File: src/rtl/loa_pipe_adder_if.sv
// Valid/ready bus for loa_pipe_adder: operand beat in, sum out.
// master drives operands and out_ready; slave is the adder.
interface loa_pipe_adder_if #(
    parameter int WIDTH = 16
);
    logic             in_valid;
    logic             in_ready;
    logic [WIDTH-1:0] in_a;
    logic [WIDTH-1:0] in_b;
    logic             approx_en;
    logic             out_valid;
    logic             out_ready;
    logic [WIDTH:0]   out_sum;

    modport master (
        output in_valid, in_a, in_b, approx_en, out_ready,
        input  in_ready, out_valid, out_sum
    );

    modport slave (
        input  in_valid, in_a, in_b, approx_en, out_ready,
        output in_ready, out_valid, out_sum
    );
endinterface

File: src/rtl/loa_pipe_adder.sv
// Pipelined WIDTH-bit unsigned adder with an optional Lower-part OR Adder
// mode on the low APPROX_BITS bits, selected per beat by approx_en.
// The carry chain is cut into STAGES equal segments, one register stage each.
//
// Build option: LOA_CARRY_EN
//   defined   -> in approx mode the carry out of bit APPROX_BITS-1 is
//                a & b of that bit (LOA carry prediction)
//   undefined -> that carry is 0 (plain OR truncation)
//
// The whole pipeline advances together: en = !out_valid | out_ready.
// With en low every stage holds, so out_sum/out_valid stay stable under stall.
module loa_pipe_adder #(
    parameter int WIDTH       = 16,
    parameter int APPROX_BITS = 4,
    parameter int STAGES      = 2
) (
    input  logic                 clk,
    input  logic                 rst_n,
    loa_pipe_adder_if.slave      bus
);
    localparam int SEG = WIDTH / STAGES;

    logic en;

    for (genvar k = 0; k < STAGES; k++) begin : g_stage
        // Registered state leaving this stage
        logic             v_q;
        logic             c_q;
        logic [WIDTH-1:0] s_q;

        // What this stage sees from upstream
        logic             src_v;
        logic             src_c;
        logic             src_apx;
        logic [WIDTH-1:0] src_a;
        logic [WIDTH-1:0] src_b;
        logic [WIDTH-1:0] src_s;

        logic [WIDTH-1:0] nxt_s;
        logic             nxt_c;
        logic             carry;

        if (k == 0) begin : g_src_in
            assign src_v   = bus.in_valid;
            assign src_c   = 1'b0;
            assign src_apx = bus.approx_en;
            assign src_a   = bus.in_a;
            assign src_b   = bus.in_b;
            assign src_s   = '0;
        end else begin : g_src_prev
            assign src_v   = g_stage[k-1].v_q;
            assign src_c   = g_stage[k-1].c_q;
            assign src_apx = g_stage[k-1].g_fwd.apx_q;
            assign src_a   = g_stage[k-1].g_fwd.a_q;
            assign src_b   = g_stage[k-1].g_fwd.b_q;
            assign src_s   = g_stage[k-1].s_q;
        end

        // Ripple through this stage's segment; LOA bits OR and kill the carry
        always_comb begin
            nxt_s = src_s;
            carry = src_c;
            for (int j = 0; j < SEG; j++) begin
                if (src_apx && ((k * SEG + j) < APPROX_BITS)) begin
                    nxt_s[k*SEG+j] = src_a[k*SEG+j] | src_b[k*SEG+j];
                    if ((k * SEG + j) == (APPROX_BITS - 1)) begin
`ifdef LOA_CARRY_EN
                        carry = src_a[k*SEG+j] & src_b[k*SEG+j];
`else
                        carry = 1'b0;
`endif
                    end else begin
                        carry = 1'b0;
                    end
                end else begin
                    nxt_s[k*SEG+j] = src_a[k*SEG+j] ^ src_b[k*SEG+j] ^ carry;
                    carry = (src_a[k*SEG+j] & src_b[k*SEG+j]) |
                            (src_a[k*SEG+j] & carry) |
                            (src_b[k*SEG+j] & carry);
                end
            end
            nxt_c = carry;
        end

        // Valid, carry and partial sum advance together with the pipeline
        always_ff @(posedge clk or negedge rst_n) begin
            if (!rst_n) begin
                v_q <= 1'b0;
                c_q <= 1'b0;
                s_q <= '0;
            end else if (en) begin
                v_q <= src_v;
                c_q <= nxt_c;
                s_q <= nxt_s;
            end
        end

        if (k < STAGES - 1) begin : g_fwd
            logic             apx_q;
            logic [WIDTH-1:0] a_q;
            logic [WIDTH-1:0] b_q;

            // Operands and mode ride along to the stages that still need them
            always_ff @(posedge clk or negedge rst_n) begin
                if (!rst_n) begin
                    apx_q <= 1'b0;
                    a_q   <= '0;
                    b_q   <= '0;
                end else if (en) begin
                    apx_q <= src_apx;
                    a_q   <= src_a;
                    b_q   <= src_b;
                end
            end
        end else begin : g_last
            // Bits of the operands below the last segment are already consumed
            logic unused_src;
            assign unused_src = ^{src_a, src_b};
        end
    end

    assign en            = !g_stage[STAGES-1].v_q | bus.out_ready;
    assign bus.in_ready  = en;
    assign bus.out_valid = g_stage[STAGES-1].v_q;
    assign bus.out_sum   = {g_stage[STAGES-1].c_q, g_stage[STAGES-1].s_q};

endmodule

File: src/flat_wrapper.sv
// flat-port wrapper written by rule: the top's interface ports become plain ports
module loa_pipe_adder_flat 
#(
    parameter int WIDTH       = 16,
    parameter int APPROX_BITS = 4,
    parameter int STAGES      = 2
)
  (clk, rst_n, bus_in_valid, bus_in_a, bus_in_b, bus_approx_en, bus_out_ready, bus_in_ready, bus_out_valid, bus_out_sum);
  loa_pipe_adder_if #(.WIDTH(WIDTH)) bus_i ();
  input  logic clk;
  input  logic rst_n;
  input wire logic [$bits(bus_i.in_valid)-1:0] bus_in_valid;
  input wire logic [$bits(bus_i.in_a)-1:0] bus_in_a;
  input wire logic [$bits(bus_i.in_b)-1:0] bus_in_b;
  input wire logic [$bits(bus_i.approx_en)-1:0] bus_approx_en;
  input wire logic [$bits(bus_i.out_ready)-1:0] bus_out_ready;
  output wire logic [$bits(bus_i.in_ready)-1:0] bus_in_ready;
  output wire logic [$bits(bus_i.out_valid)-1:0] bus_out_valid;
  output wire logic [$bits(bus_i.out_sum)-1:0] bus_out_sum;
  assign bus_i.in_valid = bus_in_valid;
  assign bus_i.in_a = bus_in_a;
  assign bus_i.in_b = bus_in_b;
  assign bus_i.approx_en = bus_approx_en;
  assign bus_i.out_ready = bus_out_ready;
  assign bus_in_ready = bus_i.in_ready;
  assign bus_out_valid = bus_i.out_valid;
  assign bus_out_sum = bus_i.out_sum;
  loa_pipe_adder #(.WIDTH(WIDTH), .APPROX_BITS(APPROX_BITS), .STAGES(STAGES)) u_core (.clk(clk), .rst_n(rst_n), .bus(bus_i));
endmodule
File: config.mk
export PLATFORM = ihp-sg13g2
export DESIGN_NAME = loa_pipe_adder_flat
export DESIGN_NICKNAME = d
export VERILOG_FILES = /design/src/rtl/loa_pipe_adder_if.sv /design/src/rtl/loa_pipe_adder.sv /design/src/flat_wrapper.sv
export SDC_FILE = /design/constraint.sdc
export NUM_CORES = 1
export LEC_CHECK = 0
export ABC_AREA = 1
export BUFFER_PORTS_ARGS = -buffer_cell sg13g2_buf_2
export CAP_MARGIN = 25
export CORE_MARGIN = 24
export CORE_UTILIZATION = 35
export CTS_BUF_LIST = sg13g2_buf_8
export CTS_CLUSTER_SIZE = 6
export DETAILED_ROUTE_END_ITERATION = 12
export PLACE_DENSITY_LB_ADDON = 0.15
export RECOVER_POWER = 25
export SLEW_MARGIN = 20
export SYNTH_ARGS = -nofsm -noshare
export SYNTH_HDL_FRONTEND = slang
export SYNTH_SLANG_ARGS = --single-unit
File: constraint.sdc
create_clock -name clk -period 1 [get_ports clk]
set_input_delay 0.15 -clock clk [delete_from_list [all_inputs] [get_ports clk]]
set_output_delay 0.15 -clock clk [all_outputs]
set_load 0.02 [all_outputs]
Word-level counts from Yosys, hierarchy flattened. Index checks and enable logic that the tools add are counted.

Register bits after elaboration: 60. Bits in latches: 0. Memory bits (writable): 0. Memory bits (read-only): 0. Output and inout bits: 19. Logic and storage cells: 129. Memories kept: 0.

Add/subtract/negate cells: 0. $mul: 0. Divide/modulo/power cells: 0. Order comparisons: 0. Equality and inequality tests: 0. Shift operators: 0. Muxes and demuxes: 8. Bitwise logic cells: 112. Reductions and logical operators: 1.

Operators with widths (number): 1-bit AND (46); 1-bit bitwise OR (35); 1-bit bitwise XOR (31); 1-bit two-way mux (8); 1-bit logical NOT (1).

Logic depth before layout (Yosys ltp). Gate-level depths: netlist of run 1.

Depth after elaboration: 26. Gate-level depth with buffers: 13. Depth with buffers taken out: 13.

Worst setup path after synthesis of run 1. OpenSTA, ideal clock, no wires.

Path type: input to register. From: in bus_approx_en. To: reg u_core.g_stage[0].s_q[7]. Arrival: 933 ps. Required time: 883 ps. Slack: -49 ps. Stages on the path: 13. Buffers on the path: 0. Cell sequence: inv_4 -> nand3_1 -> inv_2 -> nand2b_2 -> nand3_1 -> nand3_1 -> nand3_1 -> nand3_1 -> nand3_1 -> nand2_1 -> nand2b_1 -> nand3_1 -> nand2_1.

Longest elaborated chain between the ends: 23.

RTL lines: start: declaration (line flat_wrapper.sv:15) `input wire logic [$bits(bus_i.approx_en)-1:0] bus_approx_en;`; 1-bit two-way mux (line loa_pipe_adder.sv:64) `if (src_apx && ((k * SEG + j) < APPROX_BITS)) begin`; 1-bit AND (line loa_pipe_adder.sv:78) `(src_a[k*SEG+j] & carry) |`; 1-bit bitwise OR (line loa_pipe_adder.sv:77) `carry = (src_a[k*SEG+j] & src_b[k*SEG+j]) |`; 1-bit bitwise OR (line loa_pipe_adder.sv:78); 1-bit two-way mux (line loa_pipe_adder.sv:64); 1-bit AND (line loa_pipe_adder.sv:78); 1-bit bitwise OR (line loa_pipe_adder.sv:77); 1-bit bitwise OR (line loa_pipe_adder.sv:78); [7 not listed]; 1-bit bitwise OR * (line loa_pipe_adder.sv:78); 1-bit AND (line loa_pipe_adder.sv:78); 1-bit bitwise OR (line loa_pipe_adder.sv:77); 1-bit bitwise OR * (line loa_pipe_adder.sv:78); 1-bit AND (line loa_pipe_adder.sv:78); 1-bit bitwise OR (line loa_pipe_adder.sv:77); 1-bit bitwise OR * (line loa_pipe_adder.sv:78); 1-bit bitwise XOR * (line loa_pipe_adder.sv:76) `nxt_s[k*SEG+j] = src_a[k*SEG+j] ^ src_b[k*SEG+j] ^ carry;`; end signal: assignment (line loa_pipe_adder.sv:94) `s_q <= nxt_s;`; end: declaration (line loa_pipe_adder.sv:29) `logic [WIDTH-1:0] s_q;`.

Every way passes the cells marked *; elsewhere a longest branch is shown, timed or not. A chain may end at the register's enable or synchronous reset.

Worst setup path after layout of run 1.
From: reg u_core.g_stage[0].c_q. To: reg u_core.g_stage[1].s_q[14].

Longest elaborated chain between the ends: 19.

RTL lines: start: declaration (line loa_pipe_adder.sv:28) `logic c_q;`; start signal: assignment (line loa_pipe_adder.sv:93) `c_q <= nxt_c;`; 1-bit AND (line loa_pipe_adder.sv:78); 1-bit bitwise OR (line loa_pipe_adder.sv:77); 1-bit bitwise OR * (line loa_pipe_adder.sv:78); 1-bit AND (line loa_pipe_adder.sv:78); 1-bit bitwise OR (line loa_pipe_adder.sv:77); 1-bit bitwise OR * (line loa_pipe_adder.sv:78); 1-bit AND (line loa_pipe_adder.sv:78); 1-bit bitwise OR (line loa_pipe_adder.sv:77); [3 not listed]; 1-bit bitwise OR * (line loa_pipe_adder.sv:78); 1-bit AND (line loa_pipe_adder.sv:78); 1-bit bitwise OR (line loa_pipe_adder.sv:77); 1-bit bitwise OR * (line loa_pipe_adder.sv:78); 1-bit AND (line loa_pipe_adder.sv:78); 1-bit bitwise OR (line loa_pipe_adder.sv:77); 1-bit bitwise OR * (line loa_pipe_adder.sv:78); 1-bit bitwise XOR * (line loa_pipe_adder.sv:76); end signal: assignment (line loa_pipe_adder.sv:94); end: declaration (line loa_pipe_adder.sv:29).

Marked as above.

==> results of run 1 <==
==> metal layers <==
layer   GRT usage, %  share of wire, %  routed length [um]  vias to the layer above
Metal1             -                 -                   -                     1071
Metal2         12.49                61                4612                      735
Metal3         6.660                38                2893                        6
Metal4             0              0.54                  41                        0
Metal5             0                 0                   0                        -
==> per-stage QoR <==
| stage | instances | total power, mW | area (um2) | setup slack, ns |
|---|---|---|---|---|
| final | 369 | 5.068 | 5224 | -0.1515 |
| after global routing | 369 | 5.337 | 5224 | -0.2823 |
| after CTS | 375 | 5.134 | 5224 | -0.1477 |
| after floorplan | 248 | 3.486 | 3977 | -0.04359 |
| after global placement | 344 | 3.930 | 4830 | -0.1870 |
| after detailed placement | 344 | 3.942 | 4830 | -0.2277 |
==> worst max-delay path, cell delays in order (launching register included) <==
cell and delay, ns:
dfrbpq_2 0.20, nand2b_1 0.08, nand3_1 0.10, nand3_1 0.07
nand3_1 0.11, nand3_1 0.07, nand3_1 0.11, buf_1 0.10
a21oi_1 0.06, nand2b_1 0.08, a21oi_1 0.05
==> Yosys cell counts (2+ instances only) <==
library cell	number
a21oi_1	26
nor2b_1	3
o21ai_1	6
mux2_1	13
xnor2_1	8
inv_1	19
or2_1	3
nor2_1	33
buf_1	7
xor2_1	3
nand2_1	51
dfrbpq_1	44
nand2b_1	5
buf_4	2
nand3_1	21
==> state kept, by name, summed over array words and instances, names as in the netlist <==
register / cells
u_core.bus.out_valid: 1
u_core.g_stage.g_fwd.a_q: 8
u_core.g_stage.s_q: 24
u_core.g_stage.c_q: 2
u_core.g_stage.g_fwd.b_q: 8
u_core.g_stage.v_q: 1
==> path summary, 6_finish.rpt <==
| check | endpoint | cells after the start | from | slack (ns) |
|---|---|---|---|---|
| min in group asynchronous | u_core.g_stage[0].v_q$_DFFE_PN0P_ | 1 | rst_n | 0.31 |
| min reg2reg | u_core.bus.out_valid$_DFFE_PN0P_ | 2 | u_core.g_stage[0].v_q$_DFFE_PN0P_ | 0.29 |
| max | u_core.g_stage[1].s_q[14]$_DFFE_PN0P_ | 10 | u_core.g_stage[0].c_q$_DFFE_PN0P_ | -0.15 |
| min | u_core.g_stage[0].g_fwd.a_q[9]$_DFFE_PN0P_ | 3 | bus_in_a[9] | 0.15 |
| max in group asynchronous | u_core.g_stage[1].s_q[3]$_DFFE_PN0P_ | 3 | rst_n | 0.18 |
| max reg2reg | u_core.g_stage[1].s_q[14]$_DFFE_PN0P_ | 10 | u_core.g_stage[0].c_q$_DFFE_PN0P_ | -0.15 |
==> cell type report <==
class                   count  area (um2)  area share (%)
clock inverters             4       21.77          0.4168
repair buffers            117        1052           20.15
inverters                  21       132.5           2.536
multi-input cells         174        1646           31.50
flip-flops and latches     44        2159           41.33
clock buffers               9       212.3           4.064
==> power by group <==
part | total (mW) | switching (mW) | internal, mW
clock | 1.12 | 0.447 | 0.673
sequential | 2.91 | 0.113 | 2.80
combinational | 1.04 | 0.547 | 0.492
total | 5.07 | 1.11 | 3.96
==> logic make-up (layout without fill, tap and decap cells) <==
group,after synthesis,after routing,share of synthesized area [%]
flip-flops,44,44,54.30
XOR/XNOR,11,11,4.022
buffers and inverters,30,151,5.073
AND/OR/NAND/NOR,118,118,23.35
multiplexers,13,13,5.941
AO/OA/AOI/OAI,32,32,7.313
==> what timing repair did <==
item | CTS | global route
setup buffers | 18 | 4
gates resized for setup | 7 | 12
pin swaps | 2 | 5
endpoints found under the setup margin | 7 | 15
==> impl_metrics.tcl, run 1 <==
set metrics [dict create \
    worstSetupStartpointType "flip-flop" \
    finalCritPeriodShare_pct 115.2 \
    synth_cell_types 19 \
    die_h_um 154.5 \
    setup_violations 4 \
    cts_root_buffer "buf_8" \
    syn_nets 285 \
    wl_per_cell_um 20.45 \
    cellPowerDensity_nw_per_um2 970.2 \
    grt_pass1_vias 2014 \
    cts_tree "done" \
    relSlewSlack_pct 90.85 \
    ir_worst_vdd_mv 10.93 \
    antenna_found_initial 0 \
    p_leak_nw 377.6 \
    n_antenna_cell 0 \
    drt_wl_total_um 7547 \
    clock_path_buffers 2 \
    drc 0 \
    netlist.area_leader.share_pct 54.30 \
    vias 1812 \
    end_kind "flip-flop" \
    initial_core_util_pct 36.67 \
    cap_viol_max_count 0 \
    netlist_area_um2 3970 \
    status "complete, but fails checks" \
    cp_max_fo 3 \
    n_fill_cell 673 \
    core-area_um2 10830 \
    pin_count 56 \
    yosys_warnings 1 \
    worstPathRequired_ns 1.05 \
    drive_gt1_share_pct 23.58 \
    drv_fanout 0 \
    nNetsFinal 404 \
    grt_max_degree 9 \
    synth-seq-cells 44 \
    hold_path_class "input port to flip-flop" \
    die_x_um 154.5 \
    grt_pass1_wl_um 12170 \
    synth.avg_cell_area_um2 16.01 \
    setup_tns_ns -0.4492 \
    clock.fmax_mhz 868.4 \
    syn2layout_area_growth_pct 31.58 \
    clock-sinks 44 \
    die_area_um2 23870 \
    final_common_cell "buf_2" \
    worst_hold_slack_ns 0.1515 \
    worstMarginPinSlew_ns 0.2293 \
    taps 0 \
    fin_ws_ns -0.1515 \
    violations "negative setup slack" \
    yosysSeqAreaShare_pct 54.30 \
    fin_skew_ns 0.001409 \
    netlist_instances 248 \
    hpwl_um 6029 \
    grt_usage_pct 4.617 \
    holdBufCountCts 0 \
    first_pass_iters 4 \
    ant_nets 0 \
    clk_latency_ns 0.17 \
    criticalPathCategory "flip-flop to flip-flop" \
    rsz0062_at_grt "yes" \
    synth_area_leader_cell "dfrbpq_1" \
    layout_common_cells "buf_2, buf_1, nand2_1" \
    cp.arrival_ns 1.20 \
    gp_congestion 0.4796 \
    cts_buffers 9 \
    hold_viol_final 0 \
    grt-ovfl-total 0 \
    htreeDepth 3 \
    synth_area_leaders "dfrbpq_1, nand2_1, nor2_1" \
    rows 27 \
    post-route-min-period_ns 1.152 \
    clkTransAtPathRegs_ns 0.03 \
    via_per_inst 4.911 \
    synthFlopType "dfrbpq_1" \
    io_buffers 55 \
    drt_first_iter_violations 47 \
    final_util_pct 48.25 \
    drv_slew 0 \
]
Power figures use the tool's default switching activity.
==> inputs of run 2 (changes only) <==
--- a/config.mk
+++ b/config.mk
@@ -8,7 +8,6 @@
 export ABC_AREA = 1
 export BUFFER_PORTS_ARGS = -buffer_cell sg13g2_buf_2
 export CAP_MARGIN = 25
-export CORE_MARGIN = 24
 export CORE_UTILIZATION = 35
 export CTS_BUF_LIST = sg13g2_buf_8
 export CTS_CLUSTER_SIZE = 6
==> constraint.sdc (replaced) <==
create_clock -name clk -period 1 [get_ports clk]
set_input_delay 0 -clock clk [delete_from_list [all_inputs] [get_ports clk]]
set_output_delay 0 -clock clk [all_outputs]
set_load 0.02 [all_outputs]
==> impl_metrics.tcl, run 2 (synthesized netlist as in run 1, its figures left out) <==
set metrics [dict create \
    rr_worst_depth 11 \
    clock-sinks 44 \
    cp_top_family "simple AND/OR/NAND/NOR gates" \
    largest_register_ffs 24 \
    clk_latency_ns 0.17 \
    top_register "u_core.g_stage.s_q" \
    critPathBufInv 1 \
    cp_max_fo 2 \
    stdcell_count 378 \
    clock.fmax_mhz 864.2 \
    drc 0 \
    drt_wl_total_um 7288 \
    critPathSlowestCell "dfrbpq_2" \
    relSlewSlack_pct 91.15 \
    antenna_found_initial 0 \
    criticalPathCategory "flip-flop to flip-flop" \
    worstPathRequired_ns 1.05 \
    p_leak_nw 372.4 \
    r2r-end "u_core.g_stage[1].s_q[14]$_DFFE_PN0P_" \
    worstPathCellList "nand2_2 > nand2_2 > nand3_1 > nand3_1 > nand3_1 > nand3_1 > nand3_1 > buf_1 > a21oi_2 > nand2b_1 > a21oi_1" \
    top_regs "u_core.g_stage.s_q: 24 flops, u_core.g_stage.g_fwd.a_q: 8 flops, u_core.g_stage.g_fwd.b_q: 8 flops" \
    violations "negative setup slack" \
    die_x_um 141.5 \
    clkTransAtPathRegs_ns 0.03 \
    ir_worst_vdd_mv 10.94 \
    grtUsagemetal2_pct 14.71 \
    cap_viol_max_count 0 \
    via_per_inst 4.950 \
    htreeDepth 3 \
    post-route-min-period_ns 1.157 \
    worstSetupStartpointType "flip-flop" \
    finalCritPeriodShare_pct 115.7 \
    max_stage_delay_ns 0.19 \
    grt_max_degree 9 \
    syn2layout_area_growth_pct 34.32 \
    r2r_start "u_core.g_stage[0].g_fwd.b_q[8]$_DFFE_PN0P_" \
    dp_cells 345 \
    worstMarginPinSlew_ns 0.2220 \
    taps 0 \
    rsz0062_at_grt "yes" \
    wl_per_cell_um 19.28 \
    n_antenna_cell 0 \
    critical_path.most_common_cell "nand3_1" \
    cts_buffers 9 \
    layout_common_cells "buf_2, buf_1, nand2_1" \
    nNetsFinal 413 \
    grt_pass1_wl_um 12040 \
    gr-usage-metal3_pct 7.691 \
    grt_usage_pct 5.394 \
    hold_path_class "input port to flip-flop" \
    core-area_um2 10830 \
    hold_viol_final 0 \
    grt_pass1_vias 2019 \
    rrSetupSlack_ns -0.16 \
    final_common_cell "buf_2" \
    fin_skew_ns 0.002439 \
    holdPathStages 3 \
    whs_endpoint "u_core.g_stage[0].g_fwd.b_q[13]$_DFFE_PN0P_" \
    status "complete, but fails checks" \
    fin_ws_ns -0.1571 \
    totalPowerFinal_mw 5.111 \
    drv_fanout 0 \
    grt-ovfl-total 0 \
    cp.arrival_ns 1.21 \
    initial_core_util_pct 36.67 \
    rows 27 \
    die_h_um 141.5 \
    drt_first_iter_violations 80 \
    cellPowerDensity_nw_per_um2 958.5 \
    io_buffers 55 \
    end_kind "flip-flop" \
    pin_count 56 \
    die_area_um2 20020 \
    n_fill_cell 657 \
    grt.busiest_layer "Metal2" \
    hpwl_um 5653 \
    cts_tree "done" \
    clock_path_buffers 2 \
    holdCritStartpoint "bus_in_b[13]" \
    drive_gt1_share_pct 24.07 \
    gp_congestion 0.4752 \
    cts_root_buffer "buf_8" \
    use_metal4_pct 0 \
    drv_slew 0 \
    first_pass_iters 4 \
    vias 1871 \
    ant_nets 0 \
    setup_violations 5 \
]
## run 2: cell types whose count changed in the layout (fill, tap and decap cells not counted), moves of 2 or more
| cell | change |
|---|---|
| dlygate4sd3_1 | +6 |
| buf_4 | +2 |
| buf_2 | +4 |
| buf_1 | -3 |
## run 2: worst reg2reg max path: cells and delay by family, from the launching register on
family,cells,stage delay [ns]
AOI/OAI and AO/OA,2,0.12
DFF,1,0.19
buffers and inverters,1,0.10
and+or+nand+nor,8,0.63
## run 2: repair_timing
item	4_1_cts	5_1_grt
hold endpoints to repair	6	0
hold buffers	6	0
endpoints found under the setup margin	4	8
pin swaps	5	9
resized for setup	4	9
setup buffers	21	6
## run 2: cell type report
class	instances	area, um2	area share, %
Clock buffer	9	212.3	3.981
Clock inverter	4	21.77	0.4083
Inverter	21	123.4	2.314
Multi-Input combinational cell	174	1644	30.83
Sequential cell	44	2159	40.49
Timing Repair Buffer	126	1172	21.98
## run 2: how the worst max path moves through the flow
stage / startpoint / endpoint / slack (ns) / cells after the start
finish: u_core.g_stage[0].g_fwd.b_q[8]$_DFFE_PN0P_ / u_core.g_stage[1].s_q[14]$_DFFE_PN0P_ / -0.16 / 11
detailed placement: u_core.g_stage[0].c_q$_DFFE_PN0P_ / u_core.g_stage[1].s_q[14]$_DFFE_PN0P_ / -0.17 / 11
global route: u_core.g_stage[0].g_fwd.b_q[8]$_DFFE_PN0P_ / u_core.g_stage[1].s_q[14]$_DFFE_PN0P_ / -0.31 / 11
floorplan: u_core.g_stage[0].c_q$_DFFE_PN0P_ / u_core.g_stage[1].s_q[15]$_DFFE_PN0P_ / -0.04 / 12
global placement: u_core.g_stage[0].c_q$_DFFE_PN0P_ / u_core.g_stage[1].s_q[14]$_DFFE_PN0P_ / -0.12 / 11
CTS: u_core.g_stage[0].c_q$_DFFE_PN0P_ / u_core.g_stage[1].s_q[14]$_DFFE_PN0P_ / -0.14 / 11
## run 2: layer usage
metal	vias to the layer above	wire (um)
Metal4	0	13
Metal5	-	0
Metal3	4	2902
Metal2	774	4371
Metal1	1093	-
## run 2: report_power, final
| group | internal [mW] | total, mW | switching [mW] |
|---|---|---|---|
| clock network | 0.673 | 1.12 | 0.449 |
| registers | 2.80 | 2.91 | 0.114 |
| logic | 0.523 | 1.08 | 0.556 |
## run 2: stage by stage
step	hold slack (ns)	area (um2)	util, %	setup WS [ns]	setup TNS, ns
CTS	0.0004039	5354	49.46	-0.1438	-0.6377
finish	0.008774	5333	49.25	-0.1571	-0.5176
floorplan	0.09701	3970	-	-0.03713	-0.07144
global route	0.004605	5333	49.25	-0.3100	-1.215
global placement	0.1761	4864	44.93	-0.1207	-0.4703
detailed placement	0.1772	4864	44.93	-0.1656	-0.6278
==> inputs of run 3 (changes only) <==
==> constraint.sdc (replaced) <==
create_clock -name clk -period 0.95 [get_ports clk]
set_input_delay 0 -clock clk [delete_from_list [all_inputs] [get_ports clk]]
set_output_delay 0 -clock clk [all_outputs]
set_load 0.02 [all_outputs]
==> impl_metrics.tcl, run 3 (synthesized netlist as in run 1, its figures left out) <==
set metrics [dict create \
    drt_first_iter_violations 68 \
    core-area_um2 10830 \
    first_pass_iters 4 \
    power_frac_clock_pct 22.1 \
    ir_worst_vdd_mv 21.82 \
    metal2_length_um 4065 \
    io_buffers 55 \
    grt_max_degree 9 \
    stdcell_count 372 \
    fin_area_um2 5282 \
    clock.fmax_mhz 880.7 \
    cap_viol_max_count 0 \
    setup_violations 5 \
    dp_cells 345 \
    drv_fanout 0 \
    hold_viol_final 0 \
    cp_max_fo 3 \
    die_area_um2 20020 \
    cts_root_buffer "buf_8" \
    cp_top_family "simple AND/OR/NAND/NOR gates" \
    holdCritStartpoint "bus_in_b[13]" \
    critPathBufInv 1 \
    taps 0 \
    die_x_um 141.5 \
    rsz0062_at_grt "yes" \
    totalPowerFinal_mw 5.340 \
    wl_per_cell_um 18.86 \
    post-route-min-period_ns 1.135 \
    critPathSlowestCell "dfrbpq_2" \
    rrSetupSlack_ns -0.19 \
    grt-ovfl-total 0 \
    swShare_pct 21.69 \
    grt_pass1_wl_um 11720 \
    pin_count 56 \
    relSlewSlack_pct 92.03 \
    rr_worst_depth 12 \
    gp_congestion 0.4709 \
    comb_power_share_pct 20.6 \
    r2r_start "u_core.g_stage[0].g_fwd.b_q[8]$_DFFE_PN0P_" \
    htreeDepth 3 \
    rows 27 \
    clkTransAtPathRegs_ns 0.03 \
    violations "negative setup slack" \
    final_common_cell "buf_2" \
    p_leak_nw 377.1 \
    vias 1839 \
    status "complete, but fails checks" \
    cellPowerDensity_nw_per_um2 1011 \
    pre_cts_ws_ns -0.2050 \
    final_util_pct 48.79 \
    finalCritPeriodShare_pct 119.5 \
    top_regs "u_core.g_stage.s_q: 24 flops, u_core.g_stage.g_fwd.a_q: 8 flops, u_core.g_stage.g_fwd.b_q: 8 flops" \
    hold_path_class "input port to flip-flop" \
    grt_pass1_vias 2004 \
    drive_gt1_share_pct 24.19 \
    n_antenna_cell 0 \
    nNetsFinal 407 \
    internal_power_mw 4.181 \
    setup_tns_ns -0.6381 \
    clock-sinks 44 \
    grt_usage_pct 5.176 \
    cts_tree "done" \
    drv_slew 0 \
    worstPathRequired_ns 1.00 \
    syn2layout_area_growth_pct 33.04 \
    metal4_length_um 20 \
    cts_buffers 9 \
    worst_hold_slack_ns 0.006862 \
    end_kind "flip-flop" \
    drt_wl_total_um 7017 \
    clk_latency_ns 0.17 \
    holdPathStages 3 \
    criticalPathCategory "flip-flop to flip-flop" \
    worstSetupStartpointType "flip-flop" \
    ant_nets 0 \
    r2r-end "u_core.g_stage[1].c_q$_DFFE_PN0P_" \
    critical_path.most_common_cell "nand3_1" \
    via_per_inst 4.944 \
    wl_metal3_um 2932 \
    pwr-share-seq_pct 57.3 \
    antenna_found_initial 0 \
    hpwl_um 5533 \
    switching_power_mw 1.158 \
    top_register "u_core.g_stage.s_q" \
    layout_common_cells "buf_2, buf_1, nand2_1" \
    clock_path_buffers 2 \
    worstPathCellList "inv_1 > nand2b_1 > nand3_1 > nand3_1 > nand3_1 > nand3_1 > nand3_1 > nand3_1 > nand2_2 > nand2_1 > nand2_1 > o21ai_1" \
    initial_core_util_pct 36.67 \
    largest_register_ffs 24 \
    drc 0 \
    fin_ws_ns -0.1854 \
    cp.arrival_ns 1.19 \
    worstMarginPinSlew_ns 0.1999 \
    fin_skew_ns 0.002504 \
    placed_area_um2 4808 \
    max_stage_delay_ns 0.18 \
    die_h_um 141.5 \
    whs_endpoint "u_core.g_stage[0].g_fwd.b_q[13]$_DFFE_PN0P_" \
]
run 3: cell types whose count changed in the layout (fill, tap and decap cells not counted), sizes merged:
cell and delta:
buf -6
run 3: how the worst max path moves through the flow:
stage,start,endpoint,slack (ns),depth (start not counted)
2_1_floorplan,u_core.g_stage[0].c_q$_DFFE_PN0P_,u_core.g_stage[1].s_q[15]$_DFFE_PN0P_,-0.09,12
3_3_place_gp,u_core.g_stage[0].c_q$_DFFE_PN0P_,u_core.g_stage[1].s_q[15]$_DFFE_PN0P_,-0.17,12
3_5_place_dp,u_core.g_stage[0].c_q$_DFFE_PN0P_,u_core.g_stage[1].s_q[15]$_DFFE_PN0P_,-0.21,12
4_1_cts,u_core.g_stage[0].c_q$_DFFE_PN0P_,u_core.g_stage[1].s_q[15]$_DFFE_PN0P_,-0.19,12
5_1_grt,u_core.g_stage[0].c_q$_DFFE_PN0P_,u_core.g_stage[1].s_q[15]$_DFFE_PN0P_,-0.31,12
6_report,u_core.g_stage[0].g_fwd.b_q[8]$_DFFE_PN0P_,u_core.g_stage[1].c_q$_DFFE_PN0P_,-0.19,12
run 3: metal layers:
metal / share of wire [%] / global-route usage (%)
Metal5: 0 / 0
Metal3: 42 / 8.012
Metal4: 0.29 / 0
Metal2: 58 / 13.30
run 3: area by class of cell:
class | instances | area (um2)
Inverter | 21 | 132.5
Timing Repair Buffer | 120 | 1109
Fill cell | 663 | 5545
Multi-Input combinational cell | 174 | 1647
Clock buffer | 9 | 212.3
Sequential cell | 44 | 2159
Clock inverter | 4 | 21.77
run 3: power groups by stage:
stage | registers [mW] | logic (mW) | clock network, mW
2_1_floorplan | 3.18 | 0.492 | 0
3_3_place_gp | 3.08 | 1.04 | 0
3_5_place_dp | 3.08 | 1.05 | 0
4_1_cts | 3.07 | 1.10 | 1.22
5_1_grt | 3.10 | 1.23 | 1.31
6_report | 3.06 | 1.10 | 1.18
run 3: worst register-to-register path: cells and delay by family, from the launching register on:
family          cells  stage delay, ns
simple gates       10            0.75
flops               1            0.18
buf+inv             1            0.04
compound gates      1            0.04
run 3: timing repair:
item                                   CTS  global route
gates resized for setup                  6            12
endpoints found under the hold margin    5             1
setup buffers                           11             5
setup endpoints to repair                6            11
pin swaps                                2             6
hold buffers                             5             1
